==> src/rtl/load_store_unit_pkg.sv <==
// Shared constants, state encoding and request-legality helpers for the
// load/store unit.
package lsu_pkg;

  // RV32I load/store funct3 encodings
  localparam logic [2:0] LB  = 3'b000;
  localparam logic [2:0] LH  = 3'b001;
  localparam logic [2:0] LW  = 3'b010;
  localparam logic [2:0] LBU = 3'b100;
  localparam logic [2:0] LHU = 3'b101;
  localparam logic [2:0] SB  = 3'b000;
  localparam logic [2:0] SH  = 3'b001;
  localparam logic [2:0] SW  = 3'b010;

  // mem_ctrl access widths
  localparam logic [1:0] BYTE = 2'd0;
  localparam logic [1:0] HALF = 2'd1;
  localparam logic [1:0] WORD = 2'd2;

  typedef enum logic [1:0] {IDLE, ACCESS, RESP} lsu_state_e;

  // Stores only have signed-free byte/half/word forms; loads add the unsigned pair.
  function automatic logic f3_legal(input logic write, input logic [2:0] f3);
    if (write) return (f3 == SB) || (f3 == SH) || (f3 == SW);
    return (f3 == LB) || (f3 == LH) || (f3 == LW) || (f3 == LBU) || (f3 == LHU);
  endfunction

  // Width encoding 3 is never legal, so reporting it misaligned is harmless.
  function automatic logic addr_aligned(input logic [1:0] width, input logic [1:0] lo);
    case (width)
      BYTE:    return 1'b1;
      HALF:    return ~lo[0];
      WORD:    return lo == 2'b00;
      default: return 1'b0;
    endcase
  endfunction

endpackage

==> src/rtl/load_store_unit_load_extend.sv <==
// Combinational sign/zero extension of the raw memory word for loads.
module load_extend
  import lsu_pkg::*;
#(
  parameter int WORD_SIZE = 32
) (
  input  logic [2:0]           funct3,
  input  logic [WORD_SIZE-1:0] raw,
  output logic [WORD_SIZE-1:0] ext
);

  // Select the low byte/half/word and extend according to funct3.
  always_comb begin
    ext = '0;
    case (funct3)
      LB:      ext = {{(WORD_SIZE-8){raw[7]}}, raw[7:0]};
      LH:      ext = {{(WORD_SIZE-16){raw[15]}}, raw[15:0]};
      LW:      ext = raw;
      LBU:     ext = {{(WORD_SIZE-8){1'b0}}, raw[7:0]};
      LHU:     ext = {{(WORD_SIZE-16){1'b0}}, raw[15:0]};
      default: ext = '0;
    endcase
  end

endmodule

==> src/rtl/load_store_unit.sv <==
// Single-outstanding load/store initiator: IDLE accepts, ACCESS drives the
// memory port for one cycle, RESP returns the result for one cycle.
module load_store_unit
  import lsu_pkg::*;
#(
  parameter int WORD_SIZE = 32
) (
  input  logic                 clk,
  input  logic                 rst,
  input  logic                 req_valid,
  output logic                 req_ready,
  input  logic                 req_write,
  input  logic [WORD_SIZE-1:0] req_addr,
  input  logic [WORD_SIZE-1:0] req_wdata,
  input  logic [2:0]           req_funct3,
  output logic                 resp_valid,
  output logic [WORD_SIZE-1:0] resp_rdata,
  output logic                 resp_err,
  output logic                 mem_write_en,
  output logic [WORD_SIZE-1:0] mem_addr,
  output logic [WORD_SIZE-1:0] mem_write_data,
  output logic [1:0]           mem_ctrl,
  input  logic [WORD_SIZE-1:0] mem_rdata
);

  lsu_state_e           state_q, state_d;
  logic                 wr_q;
  logic [WORD_SIZE-1:0] addr_q, wdata_q, rdata_q;
  logic [2:0]           f3_q;
  logic                 err_q;
  logic                 req_ok;
  logic [WORD_SIZE-1:0] ext_data;

  assign req_ok = f3_legal(req_write, req_funct3) &&
                  addr_aligned(req_funct3[1:0], req_addr[1:0]);

  load_extend #(.WORD_SIZE(WORD_SIZE)) u_ext (
    .funct3 (f3_q),
    .raw    (mem_rdata),
    .ext    (ext_data)
  );

  // Next state: illegal requests skip ACCESS and go straight to RESP.
  always_comb begin
    state_d = state_q;
    case (state_q)
      IDLE:    if (req_valid) state_d = req_ok ? ACCESS : RESP;
      ACCESS:  state_d = RESP;
      RESP:    state_d = IDLE;
      default: state_d = IDLE;
    endcase
  end

  // State register plus request latch and response capture.
  always_ff @(posedge clk) begin
    if (rst) begin
      state_q <= IDLE;
      wr_q    <= 1'b0;
      addr_q  <= '0;
      wdata_q <= '0;
      f3_q    <= '0;
      err_q   <= 1'b0;
      rdata_q <= '0;
    end else begin
      state_q <= state_d;
      case (state_q)
        IDLE: if (req_valid) begin
          wr_q    <= req_write;
          addr_q  <= req_addr;
          wdata_q <= req_wdata;
          f3_q    <= req_funct3;
          err_q   <= ~req_ok;
          rdata_q <= '0;
        end
        ACCESS: rdata_q <= wr_q ? '0 : ext_data;
        default: ;
      endcase
    end
  end

  // Outputs decode from state; rst gates them so a reset landing in ACCESS
  // cannot produce a write and a reset in RESP cannot leak a response.
  always_comb begin
    req_ready      = (state_q == IDLE);
    resp_valid     = 1'b0;
    resp_rdata     = '0;
    resp_err       = 1'b0;
    mem_write_en   = 1'b0;
    mem_addr       = '0;
    mem_write_data = '0;
    mem_ctrl       = BYTE;
    if (!rst) begin
      if (state_q == ACCESS) begin
        mem_write_en   = wr_q;
        mem_addr       = addr_q;
        mem_write_data = wdata_q;
        mem_ctrl       = f3_q[1:0];
      end
      if (state_q == RESP) begin
        resp_valid = 1'b1;
        resp_rdata = rdata_q;
        resp_err   = err_q;
      end
    end
  end

endmodule

==> config.mk <==
export PLATFORM = ihp-sg13g2
export DESIGN_NAME = load_store_unit
export DESIGN_NICKNAME = d
export VERILOG_FILES = /design/src/rtl/load_store_unit_pkg.sv /design/src/rtl/load_store_unit_load_extend.sv /design/src/rtl/load_store_unit.sv
export SDC_FILE = /design/constraint.sdc
export NUM_CORES = 1
export LEC_CHECK = 0
export BUFFER_PORTS_ARGS = -buffer_cell sg13g2_buf_2
export CORE_UTILIZATION = 40
export DETAILED_ROUTE_END_ITERATION = 16
export GPL_ROUTABILITY_DRIVEN = 0
export GPL_TIMING_DRIVEN = 0
export PLACE_DENSITY = 0.68
export SLEW_MARGIN = 10
export SYNTH_ARGS = -nofsm -noshare
export SYNTH_HDL_FRONTEND = slang
export SYNTH_SLANG_ARGS = --single-unit
==> constraint.sdc <==
create_clock -name clk -period 1 [get_ports clk]
set_clock_uncertainty 0.2 [all_clocks]
set_input_delay 0.15 -clock clk [delete_from_list [all_inputs] [get_ports clk]]
set_output_delay 0.15 -clock clk [all_outputs]
set_load 0.1 [all_outputs]
======== Word level (Yosys, flattened, before mapping) ========
Index checks and enable logic that the tools add are counted.
word-level totals
  bits in registers ....................... 103
  input bits .............................. 103
  output and inout port bits .............. 102
  logic and storage cells ................. 60
operators by class
  equal/unequal tests ..................... 13
  multiplexer cells ....................... 25
  bitwise gates (word level) .............. 2
  reductions and logical operators ........ 13
operators by type and width
  kind                                                                   number
  32-bit 2-to-1 mux                                                      8
  32-bit one-hot mux with 5 select lines                                 1
  32-bit one-hot mux with 2 select lines                                 1
  3-bit equality test, second input constant                             4
  1-bit 2-to-1 mux                                                       9
  2-bit 2-to-1 mux                                                       4
  3-bit by 1-bit equality test with 1-bit output, second input constant  2
  3-bit by 2-bit equality test with 1-bit output, second input constant  2
  2-bit logical NOT                                                      3
  3-bit logical NOT                                                      2
  2-bit by 1-bit equality test with 1-bit output, second input constant  2
  2-bit equality test, second input constant                             2
  1-bit logical OR                                                       4
  2-bit one-hot mux with 2 select lines                                  1
  2-bit AND reduction                                                    2
  1-bit one-hot mux with 3 select lines                                  1
  2-bit inequality test, second input constant                           1
  1-bit NOT                                                              2
  2-bit nonzero test                                                     1
  1-bit logical AND                                                      1

======== Longest topological paths before layout ========
Gate-level depths: netlist of the first run.
  depth after elaboration ................. 10
  gate-level depth with buffers ........... 8
  depth with buffers taken out ............ 4

======== Hierarchy ========
A second synthesis of the first run with hierarchy kept.
unflattened totals
  cells, all modules ...................... 671
  area total of the unflattened synthesis .. 10626.9 um^2
by module, submodules not included
  module           times used  cells each  area an instance (um^2)  seq. area each (um^2)
  load_store_unit  1           592         9892.1                   5045.8
  load_extend      1           79          734.8                    0.0

======== Worst setup path before layout of the first run ========
No wires, ideal clock.
  path kind ............................... input port to output port
  start point ............................. input rst
  end point ............................... output resp_rdata[7]
  arrival time ............................ 1.465 ns
  data required time ...................... 0.650 ns
  path slack .............................. -0.815 ns
  stages .................................. 5
  buffers on the path ..................... 4
  cell sequence ........................... buf_8 buf_4 buf_2 buf_2 nor3_1
on the way
  longest elaborated chain between the ends .. 1
ends and longest elaborated chain
  item               RTL line               RTL
  from (decl)        load_store_unit.sv:9   input logic rst,
  32-bit 2-to-1 mux  load_store_unit.sv:92  if (!rst) begin
  to (decl)          load_store_unit.sv:17  output logic [WORD_SIZE-1:0] resp_rdata,
No other way between the ends.

======== Final worst setup path of the first run ========
  start point ............................. register state_q[1]
  end point ............................... output resp_rdata[18]
on the way
  longest elaborated chain between the ends .. 3
ends and longest elaborated chain
  item                    RTL line               RTL
  from (decl)             load_store_unit.sv:26  lsu_state_e state_q, state_d;
  from (signal assigned)  load_store_unit.sv:65  state_q <= state_d;
  2-bit equality test     load_store_unit.sv:99  if (state_q == RESP) begin
  32-bit 2-to-1 mux       load_store_unit.sv:99
  32-bit 2-to-1 mux       load_store_unit.sv:92
No other way between the ends.

==> out/metrics.cfg, run 1 <==
[grt]
grt_pass1_vias=7172
track_usage_pct=13.2
antenna_found_initial=0
grt_max_degree=17
grt_pass1_wl_mm=57.7
globalRouteOverflowTotal=0

[timing]
fin_crit_ns=1.71
rsz0062_at_grt=yes
max_clock_freq_mhz=585
worst_pin_slew_ns=0.279
setup-violations-final=205
finalMaxSlewViolations=0
period_share_pct=171
slew_headroom_pct=88.9
holdWs_ns=-0.0146
drv_fanout=1
timing.final.ws_setup_ns=-0.709
hold_viol_final=1

[worst_setup_path]
r2r_cells=10
path_class=register to output pin
critPathRequiredTime_ns=0.65
timing.critical_path.fanout_max=8
rrSetupSlack_ns=-0.49
endpoint_kind=output pin
setup.worst_path.start_class=register
r2r-end=f3_q[1]$_SDFFE_PP0P_
arrival_ns=1.36
rr_startpoint=state_q[0]$_SDFFE_PP0P_

[die]
tap_cells=0
io-pin-count=205
die_w_um=197
start_util_pct=41.1
coreArea_um2=25700
fp.dieH_um=197
num_rows=42
die-area_um2=39000

[drt]
vias=7273
metal2_length_mm=23.0
avgViaCountPerCell=5.95
drtAntennaViolNets=0
routed_wl_mm=40.2
firstDrtPassIters=4
drc=0
initialDrtViolationCount=617
metal4_length_mm=2.19
wl_metal3_mm=15.0
wl_per_cell_um=32.9

[pwr]
power.leakage_nw=605
power_density_nw_per_um2=558
ir_worst_vdd_uv=14900

[clock_tree]
clk_latency_ns=0.30
clock_path_buffers=2
cts_buffers=17
root_buffer=buf_8
cts_tree=done
htree_levels=4
cts.sinks=103
clk_pin_slew_ns=0.03

[worst_hold_path]
worstHoldPathCells=4
holdCritStartpoint=req_funct3[2]
hold_end=state_q[0]$_SDFFE_PP0P_
min_path_type=input port to register

[status]
failed_checks=hold timing, fanout limit, setup timing
status=finished with violations

[place]
pre_cts_ws_ns=-1.10
dp_hpwl_mm=24.1
io_buffers=201

[finish]
final_nets=1318
final_layout_size_suffix_gt1_share_pct=38.1
nFillCells=806
final_core_util_pct=83.3
layout-area-overhead-vs-synth_pct=103
antennaDiodeCount=0

[synth]
synth.cell_area_um2=10600
yosysWarnings=1
syn_inst=668
synth.avg_cell_area_um2=15.8
synth_comb_area_leader=simple AND/OR/NAND/NOR gates
ys_ff_latch=103
ys_seq_area_share_pct=47.8
synth_cell_types=28
synth-compound-area-share_pct=15.0
synth_simple_gate_area_share_pct=25.8
muxShareOfSynthArea_pct=1.55
synth_xor_area_share_pct=0

[flow_run]
drv_cap=0

[worst max path at each step]
stage | from | end | slack [ns] | depth (start not counted)
after global routing | state_q[0]$_SDFFE_PP0P_ | resp_rdata[18] | -0.78 | 9
after floorplan | state_q[1]$_SDFFE_PP0P_ | resp_rdata[22] | -0.32 | 6
after CTS | state_q[0]$_SDFFE_PP0P_ | mem_addr[20] | -0.74 | 10
after global placement | state_q[0]$_SDFFE_PP0P_ | mem_addr[20] | -0.45 | 8
after detailed placement | state_q[1]$_SDFFE_PP0P_ | mem_addr[22] | -1.10 | 10
final | state_q[1]$_SDFFE_PP0P_ | resp_rdata[18] | -0.71 | 10
[final cells by class]
cell class	count	area, µm²	share of cell area [%]
clock inverter	9	49.0	0.229
buffer	69	1340	6.26
sequential	103	5050	23.6
timing repair buffer	437	8630	40.3
inverter	11	90.7	0.424
tie	103	748	3.49
clock buffer	17	749	3.50
multi-input combinational	473	4740	22.1
[registers in the layout, summed over array words and instances, names as in the netlist]
signal and flops:
addr_q 32, err_q 1, f3_q 3, rdata_q 32
state_q 2, wdata_q 32, wr_q 1
[critical path: stages, from the launching register on]
cell and delay, ns:
dfrbpq_2 0.20, buf_8 0.08, buf_16 0.07, nand2b_2 0.08, buf_16 0.10, nor2_2 0.07, buf_8 0.10, buf_16 0.08
buf_16 0.07, and2_2 0.11, buf_8 0.11
[layer usage]
layer | vias to the layer above | global-route usage [%] | share of wire, %
Metal4 | 6 | 0.409 | 5.4
Metal1 | 3423 | - | -
Metal5 | - | 0 | 0.067
Metal2 | 3509 | 37.2 | 57
Metal3 | 335 | 17.6 | 37
[cells by family after synthesis]
family	after synthesis
other	1
DFF	103
buffers and inverters	91
muxes	9
AOI/OAI and AO/OA	174
and+or+nand+nor	290
[cell usage after synthesis]
cell      count  area, µm²
a21oi_1      69        626
a221oi_1      1       14.5
and2_1      108        980
and3_1        1       12.7
buf_1        35        254
buf_16        4        181
buf_2        23        209
buf_4        11        160
buf_8         7        165
dfrbpq_1    103       5050
inv_1         9       49.0
inv_2         1       7.26
inv_4         1       10.9
mux2_1        9        163
nand2_1       1       7.26
nand2b_2      1       14.5
nand3_1      92        835
nand4_1      41        446
nor2_1        5       36.3
nor2_2        3       32.7
nor2b_1      25        227
nor2b_2       2       25.4
nor3_1        7       63.5
nor4_1        2       21.8
o21ai_1     104        943
or2_1         1       9.07
or4_1         1       14.5
tiehi         1       7.26
[metrics by stage]
step	setup TNS, ns	total power [W]	std cells	instance area (µm²)
5_1_grt	-113.28	0.0122	1222	21400
4_1_cts	-99.63	0.0118	1215	21100
2_1_floorplan	-27.43	0.00662	770	11800
3_3_place_gp	-51.46	0.00696	971	13600
6_report	-99.18	0.0119	1222	21400
3_5_place_dp	-134.19	0.00706	1041	14200
[what timing repair did]
action                     4_1_cts  5_1_grt
setup buffers                   52       13
pin swaps                       96       35
hold buffers                   106        6
hold endpoints to repair       102        7
setup endpoints to repair      205      205
gates resized for setup        463       26
[cell usage in the layout (no fill, tap or decap), types with 66 or more instances in the layout]
cell type and instances:
buf_2 128, dfrbpq_1 101, tiehi 103, o21ai_1 104, nand3_1 92, dlygate4sd3_1 106, buf_16 102, and2_2 92
buf_1 67, buf_8 107, a21oi_1 66
[report_power, final]
part           switching [W]  internal (W)  total, W
clock                0.00133       0.00242   0.00375
combinational       0.000936       0.00135   0.00229
sequential         0.0000765       0.00582   0.00590
(Power assumes the default switching activity.)
==> inputs of run 2 (changes only) <==
--- a/config.mk
+++ b/config.mk
@@ -11,6 +11,7 @@
 export GPL_ROUTABILITY_DRIVEN = 0
 export GPL_TIMING_DRIVEN = 0
 export PLACE_DENSITY = 0.68
+export SKIP_LAST_GASP = 1
 export SLEW_MARGIN = 10
 export SYNTH_ARGS = -nofsm -noshare
 export SYNTH_HDL_FRONTEND = slang
==> run 2 against run 1 <==
  * The flow still finishes with violations (hold timing, fanout limit, setup timing)
  * Global-route usage is 0.062 points lower
  * Clock power about the same
  * First-iteration DRC count is 4.7% lower
  * Non-clock buffer count decreased by 1
  * Utilization about the same
  * Die area is the same
  * Sequential share of layout area is essentially flat
  * Wire length decreased by 0.45%
  * Critical endpoint is now resp_rdata[29]
  * Largest power group unchanged
==> out/metrics.cfg, run 2 (same netlist as run 1, synthesis figures left out) <==
[status]
status=finished with violations
failed_checks=hold timing, fanout limit, setup timing

[clock_tree]
clk_pin_slew_ns=0.03  ; about the same
clock_path_buffers=2  ; unchanged
htree_levels=4  ; unchanged
cts_buffers=17  ; unchanged
cts.sinks=103  ; unchanged
cts_tree=done
root_buffer=buf_8
clk_latency_ns=0.30  ; about the same

[worst_setup_path]
endpoint_kind=output pin
critPathLaunch=state_q[1]$_SDFFE_PP0P_
critical-path-top-delay-family=buffers and inverters
rr_startpoint=state_q[1]$_SDFFE_PP0P_
cpMostUsedCell=buf_16
worstPathCellList=buf_8 > buf_16 > nand2b_2 > buf_16 > nor2_2 > buf_8 > buf_16 > buf_16 > and2_2 > buf_8
worst_path_max_delay_cell=dfrbpq_2
arrival_ns=1.35  ; about the same
path_class=register to output pin
cp_num_buf_inv=7  ; unchanged
rrSetupSlack_ns=-0.51  ; -0.02 ns
r2r_cells=10  ; unchanged
critPathRequiredTime_ns=0.65  ; about the same
r2r-end=addr_q[31]$_SDFFE_PP0P_
endpoint=resp_rdata[29]
setup.worst_path.start_class=register
slowest_delay_ns=0.19  ; about the same
cp.depth=10  ; unchanged
timing.critical_path.fanout_max=8  ; unchanged

[timing]
setup-violations-final=205  ; unchanged
period_share_pct=170  ; -0.49 points
holdWs_ns=-0.0115  ; +0.00305 ns
timing.final.ws_setup_ns=-0.704  ; +0.00489 ns
hold_viol_final=1  ; unchanged
finalMaxSlewViolations=0  ; unchanged
fin_crit_ns=1.70  ; -0.00489 ns
drv_fanout=1  ; unchanged
max_clock_freq_mhz=587  ; +0.29%
rsz0062_at_grt=yes
slew_headroom_pct=90.2  ; +1.3 points
worst_pin_slew_ns=0.245  ; -0.0334 ns

[grt]
globalRouteOverflowTotal=0  ; unchanged
grt_pass1_vias=7211  ; +0.54%
antenna_found_initial=0  ; unchanged
grt_max_degree=17  ; unchanged
grt_pass1_wl_mm=57.5  ; -0.30%
track_usage_pct=13.2  ; -0.062 points

[die]
die-area_um2=39000  ; unchanged
fp.dieH_um=197  ; unchanged
coreArea_um2=25700  ; unchanged
num_rows=42  ; unchanged
die_w_um=197  ; unchanged
io-pin-count=205  ; unchanged
tap_cells=0  ; unchanged
start_util_pct=41.1  ; unchanged

[pwr]
switching_share_pct=19.6  ; -0.060 points
power.leakage_nw=603  ; -0.31%
comb_power_share_pct=19.2  ; about the same
power_density_nw_per_um2=557  ; -0.12%
switchingPower_w=0.00233  ; -0.41%
clockPowerShare_pct=31.4  ; about the same
power_w=0.0119  ; -0.11%
ir_worst_vdd_uv=10200  ; -32%
p_int_w=0.00959  ; about the same
share_seq_of_total_power_pct=49.4  ; about the same

[place]
dp_hpwl_mm=24.1  ; unchanged
placed_area_um2=14200  ; unchanged
dpl.cell_count=1041  ; unchanged
io_buffers=201  ; unchanged

[finish]
final_core_util_pct=83.3  ; about the same
final_layout_size_suffix_gt1_share_pct=38.1  ; -0.051 points
layout_common_cells=127 x buf_2, 108 x buf_8, 106 x dlygate4sd3_1, 104 x o21ai_1, 103 x tiehi
mostFrequentLayoutCell=buf_2
fin_cells=1221  ; -0.082%
layout-area-overhead-vs-synth_pct=103  ; about the same
final_nets=1317  ; -0.076%
nFillCells=805  ; -0.12%
final_area_um2=21400  ; about the same
reg_top3=addr_q x32, rdata_q x32, wdata_q x32
antennaDiodeCount=0  ; unchanged

[worst_hold_path]
min_path_type=input port to register

[drt]
vias=7331  ; +0.80%
routed_wl_mm=40.1  ; -0.45%
avgViaCountPerCell=6.00  ; +0.88%
firstDrtPassIters=5  ; +1
wl_per_cell_um=32.8  ; -0.37%
drtAntennaViolNets=0  ; unchanged
initialDrtViolationCount=588  ; -4.7%
drc=0  ; unchanged

[flow_run]
drv_cap=0  ; unchanged

[run 2: cell types whose count changed in the layout (fill, tap and decap cells not counted)]
cell / change
buf_1: -1
a21oi_2: -1
a21oi_1: +1
buf_2: -1
buf_8: +1
[run 2: worst min-delay path by stage]
stage | from | to | slack, ns | cells after the start
2_1_floorplan | mem_rdata[0] | rdata_q[0]$_SDFFE_PP0P_ | 0.05 | 2
3_3_place_gp | wdata_q[21]$_SDFFE_PP0P_ | wdata_q[21]$_SDFFE_PP0P_ | 0.09 | 2
3_5_place_dp | wdata_q[28]$_SDFFE_PP0P_ | wdata_q[28]$_SDFFE_PP0P_ | 0.1 | 2
4_1_cts | req_funct3[2] | state_q[0]$_SDFFE_PP0P_ | -0.007 | 4
5_1_grt | req_funct3[2] | state_q[0]$_SDFFE_PP0P_ | -0.02 | 4
6_report | req_funct3[2] | state_q[0]$_SDFFE_PP0P_ | -0.01 | 4
[run 2: worst reg2reg max path: stages, from the launching register on]
cell and delay, ns:
dfrbpq_2 0.19, buf_1 0.08, or2_1 0.15, buf_16 0.10, buf_16 0.07, buf_16 0.08
buf_16 0.08, buf_16 0.07, buf_16 0.07, o21ai_1 0.15, a21oi_1 0.13
[run 2: layout make-up]
type / count / area (µm²) / area share, %
buffer: 69 / 1340 / 6.26
clock buffer: 17 / 749 / 3.50
multi-input combinational: 473 / 4730 / 22.1
clock inverter: 9 / 49.0 / 0.229
timing repair buffer: 436 / 8640 / 40.4
sequential: 103 / 5050 / 23.6
inverter: 11 / 90.7 / 0.424
tie: 103 / 748 / 3.49
[run 2: per-layer routing]
layer	GRT usage (%)	routed length, µm	vias up
Metal3	17.6	15100	363
Metal2	36.8	22600	3540
Metal5	0	23	-
Metal4	0.546	2310	4
Metal1	-	-	3424
[run 2: through the flow]
| stage | TNS [ns] | setup WS (ns) | hold slack [ns] |
|---|---|---|---|
| 5_1_grt | -113.07 | -0.784 | -0.0160 |
| 6_report | -98.09 | -0.704 | -0.0115 |
| 4_1_cts | -99.65 | -0.744 | -0.00669 |
| 3_5_place_dp | -134.19 | -1.10 | 0.0967 |
| 3_3_place_gp | -51.46 | -0.448 | 0.0907 |
| 2_1_floorplan | -27.43 | -0.319 | 0.0507 |
[run 2: what timing repair did]
| item | 4_1_cts | 5_1_grt |
|---|---|---|
| setup buffers | 52 | 13 |
| hold endpoints to repair | 102 | 7 |
| gates resized for setup | 460 | 30 |
| pin swaps | 95 | 36 |
| hold buffers | 106 | 6 |
| setup endpoints to repair | 205 | 205 |
[run 2: power groups by stage]
stage,Combinational (W),Clock (W),Sequential [W]
final,0.00228,0.00375,0.00590
after global routing,0.00238,0.00394,0.00591
after CTS,0.00215,0.00374,0.00588
after detailed placement,0.00113,0,0.00594
after global placement,0.00103,0,0.00593
after floorplan,0.000710,0,0.00591
==> inputs of run 3 (changes only) <==
--- a/config.mk
+++ b/config.mk
@@ -10,7 +10,7 @@
 export DETAILED_ROUTE_END_ITERATION = 16
 export GPL_ROUTABILITY_DRIVEN = 0
 export GPL_TIMING_DRIVEN = 0
-export PLACE_DENSITY = 0.68
+export PLACE_DENSITY = 0.77
 export SKIP_LAST_GASP = 1
 export SLEW_MARGIN = 10
 export SYNTH_ARGS = -nofsm -noshare
==> run 3 against run 2 <==
  * The flow finishes with violations (fanout limit, setup timing)
  * Final cell count barely moved
  * Worst hold slack improved by 0.059 ns
  * Critical endpoint is now resp_rdata[19]
  * Clock-buffer cell count increased by 6
  * Sequential share of layout area is essentially flat
  * Fmax decreased by 2.9%
  * Global-route usage up 0.59 points
  * Via count rose by 6.7%
  * Die area unchanged
  * Wire length up 11%
  * Register-to-register slack improved by 0.02 ns
  * Critical path depth decreased by 2
==> out/metrics.cfg, run 3 (same netlist as run 1, synthesis figures left out) <==
[timing]
timing.final.ws_setup_ns=-0.755  ; -0.0507 ns
period_share_pct=175  ; +5.1 points
rsz0062_at_grt=yes
worst_pin_slew_ns=0.231  ; -0.0146 ns
hold_viol_final=0  ; -1
max_clock_freq_mhz=570  ; -2.9%
drv_fanout=1  ; unchanged
tns_ns=-100.60  ; -2.51 ns
setup-violations-final=205  ; unchanged
fin_crit_ns=1.75  ; +0.0507 ns
slew_headroom_pct=90.8  ; +0.58 points
finalMaxSlewViolations=0  ; unchanged

[place]
io_buffers=201  ; unchanged
placed_area_um2=14200  ; unchanged
pre_cts_ws_ns=-1.11  ; -0.00533 ns
dp_hpwl_mm=23.6  ; -2.0%

[grt]
grt_pass1_vias=7298  ; +1.2%
metal2_usage_pct=38.5  ; +1.8 points
track_usage_pct=13.8  ; +0.59 points
gr-max-usage-layer=Metal2
grt_use_metal3_pct=17.6  ; unchanged
grtUsagemetal4_pct=1.49  ; +0.94 points
globalRouteOverflowTotal=0  ; unchanged
grt_max_degree=17  ; unchanged
grt_pass1_wl_mm=59.4  ; +3.3%
antenna_found_initial=0  ; unchanged

[die]
fp.dieH_um=197  ; unchanged
start_util_pct=41.1  ; unchanged
coreArea_um2=25700  ; unchanged
io-pin-count=205  ; unchanged
tap_cells=0  ; unchanged
die_w_um=197  ; unchanged
num_rows=42  ; unchanged
die-area_um2=39000  ; unchanged

[worst_setup_path]
r2r_cells=11  ; +1
timing.critical_path.fanout_max=8  ; unchanged
setup.worst_path.start_class=register
path_class=register to output pin
rrSetupSlack_ns=-0.49  ; +0.02 ns
arrival_ns=1.40  ; +0.05 ns
rr_startpoint=state_q[0]$_SDFFE_PP0P_
endpoint_kind=output pin
cp_num_buf_inv=5  ; -2
slowest_delay_ns=0.20  ; about the same
worst_path_max_delay_cell=dfrbpq_2
critPathRequiredTime_ns=0.65  ; about the same
critical-path-top-delay-family=buffers and inverters
cpMostUsedCell=buf_16
r2r-end=wdata_q[4]$_SDFFE_PP0P_
worstPathCellList=buf_8 > nand2b_2 > buf_16 > nor2_2 > buf_8 > buf_16 > and2_2 > buf_16

[clock_tree]
cts.sinks=103  ; unchanged
clk_latency_ns=0.30  ; about the same
cts_buffers=17  ; unchanged
cts_tree=done
clk_pin_slew_ns=0.03  ; about the same
htree_levels=4  ; unchanged
clock_path_buffers=2  ; unchanged
root_buffer=buf_8

[finish]
multi_input_area_um2=4740  ; +0.19%
final_nets=1312  ; -0.38%
layout_common_cells=125 x buf_2, 116 x buf_8, 104 x o21ai_1, 103 x tiehi, 103 x dlygate4sd3_1
antennaDiodeCount=0  ; unchanged
layout-area-overhead-vs-synth_pct=103  ; about the same
ff_latch_area_um2=5050  ; about the same
reg_top3=addr_q x32, rdata_q x32, wdata_q x32
final_area_um2=21400  ; about the same
final_layout_size_suffix_gt1_share_pct=38.4  ; +0.30 points
nFillCells=748  ; -7.1%
mostFrequentLayoutCell=buf_2

[worst_hold_path]
worstHoldPathCells=4  ; unchanged
hold_end=wdata_q[22]$_SDFFE_PP0P_
min_path_type=input port to register
holdCritStartpoint=req_valid

[drt]
firstDrtPassIters=5  ; unchanged
routed_wl_mm=44.5  ; +11%
initialDrtViolationCount=879  ; +49%
drc=0  ; unchanged
wl_per_cell_um=36.4  ; +11%
avgViaCountPerCell=6.40  ; +6.6%
drtAntennaViolNets=0  ; unchanged
vias=7819  ; +6.7%

[pwr]
ir_worst_vdd_uv=10400  ; +2.7%
power.leakage_nw=617  ; +2.3%
power_w=0.0120  ; +0.57%
power_density_nw_per_um2=560  ; +0.48%

[status]
status=finished with violations
failed_checks=fanout limit, setup timing

[flow_run]
drv_cap=0  ; unchanged

==> run 3: how the worst max path moves through the flow <==
stage,slack (ns),end,startpoint,cells after the start
3_5_place_dp,-1.11,resp_rdata[29],state_q[1]$_SDFFE_PP0P_,10
5_1_grt,-0.83,resp_rdata[19],state_q[0]$_SDFFE_PP0P_,8
3_3_place_gp,-0.46,mem_addr[29],state_q[0]$_SDFFE_PP0P_,8
4_1_cts,-0.76,mem_addr[10],state_q[0]$_SDFFE_PP0P_,10
2_1_floorplan,-0.32,resp_rdata[22],state_q[1]$_SDFFE_PP0P_,6
6_report,-0.75,resp_rdata[19],state_q[0]$_SDFFE_PP0P_,8
==> run 3: power by group <==
part,internal [W],switching (W)
clock,0.00249,0.00143
sequential,0.00582,0.0000815
combinational,0.00122,0.000953
total,0.00953,0.00246
==> run 3: tightest hold or removal path, cell delays in order <==
cell and delay [ns]:
buf_2 0.13, buf_2 0.12, nand3_1 0.05, a21oi_1 0.06
==> run 3: what timing repair did <==
action	4_1_cts	5_1_grt
hold buffers	103	3
pin swaps	78	49
setup buffers	30	30
resized for setup	396	101
setup endpoints to repair	205	205
hold endpoints to repair	102	4
==> run 3: cell type report <==
cell class                 instances  share of cell area (%)
clock buffer                      23                    3.70
multi-input combinational        473                    22.1
buffer                            74                    6.90
tie                              103                    3.49
timing repair buffer             426                    39.5
clock inverter                     9                   0.229
inverter                          11                   0.424
sequential                       103                    23.6
==> run 3: metal layers <==
| layer | vias to the layer above | wire (µm) | share of wire [%] |
|---|---|---|---|
| Metal2 | 3739 | 23300 | 52 |
| Metal1 | 3427 | - | - |
| Metal4 | 9 | 5230 | 12 |
| Metal5 | - | 60 | 0.13 |
| Metal3 | 644 | 15900 | 36 |
==> run 3: stage by stage <==
stage                     hold WS (ns)  utilization (%)  instances
after floorplan                 0.0507                -        770
final                           0.0470             83.4       1222
after detailed placement        0.0957             55.1       1041
after CTS                      0.00550             79.6       1204
after global routing            0.0296             83.4       1222
after global placement          0.0907             53.1        971
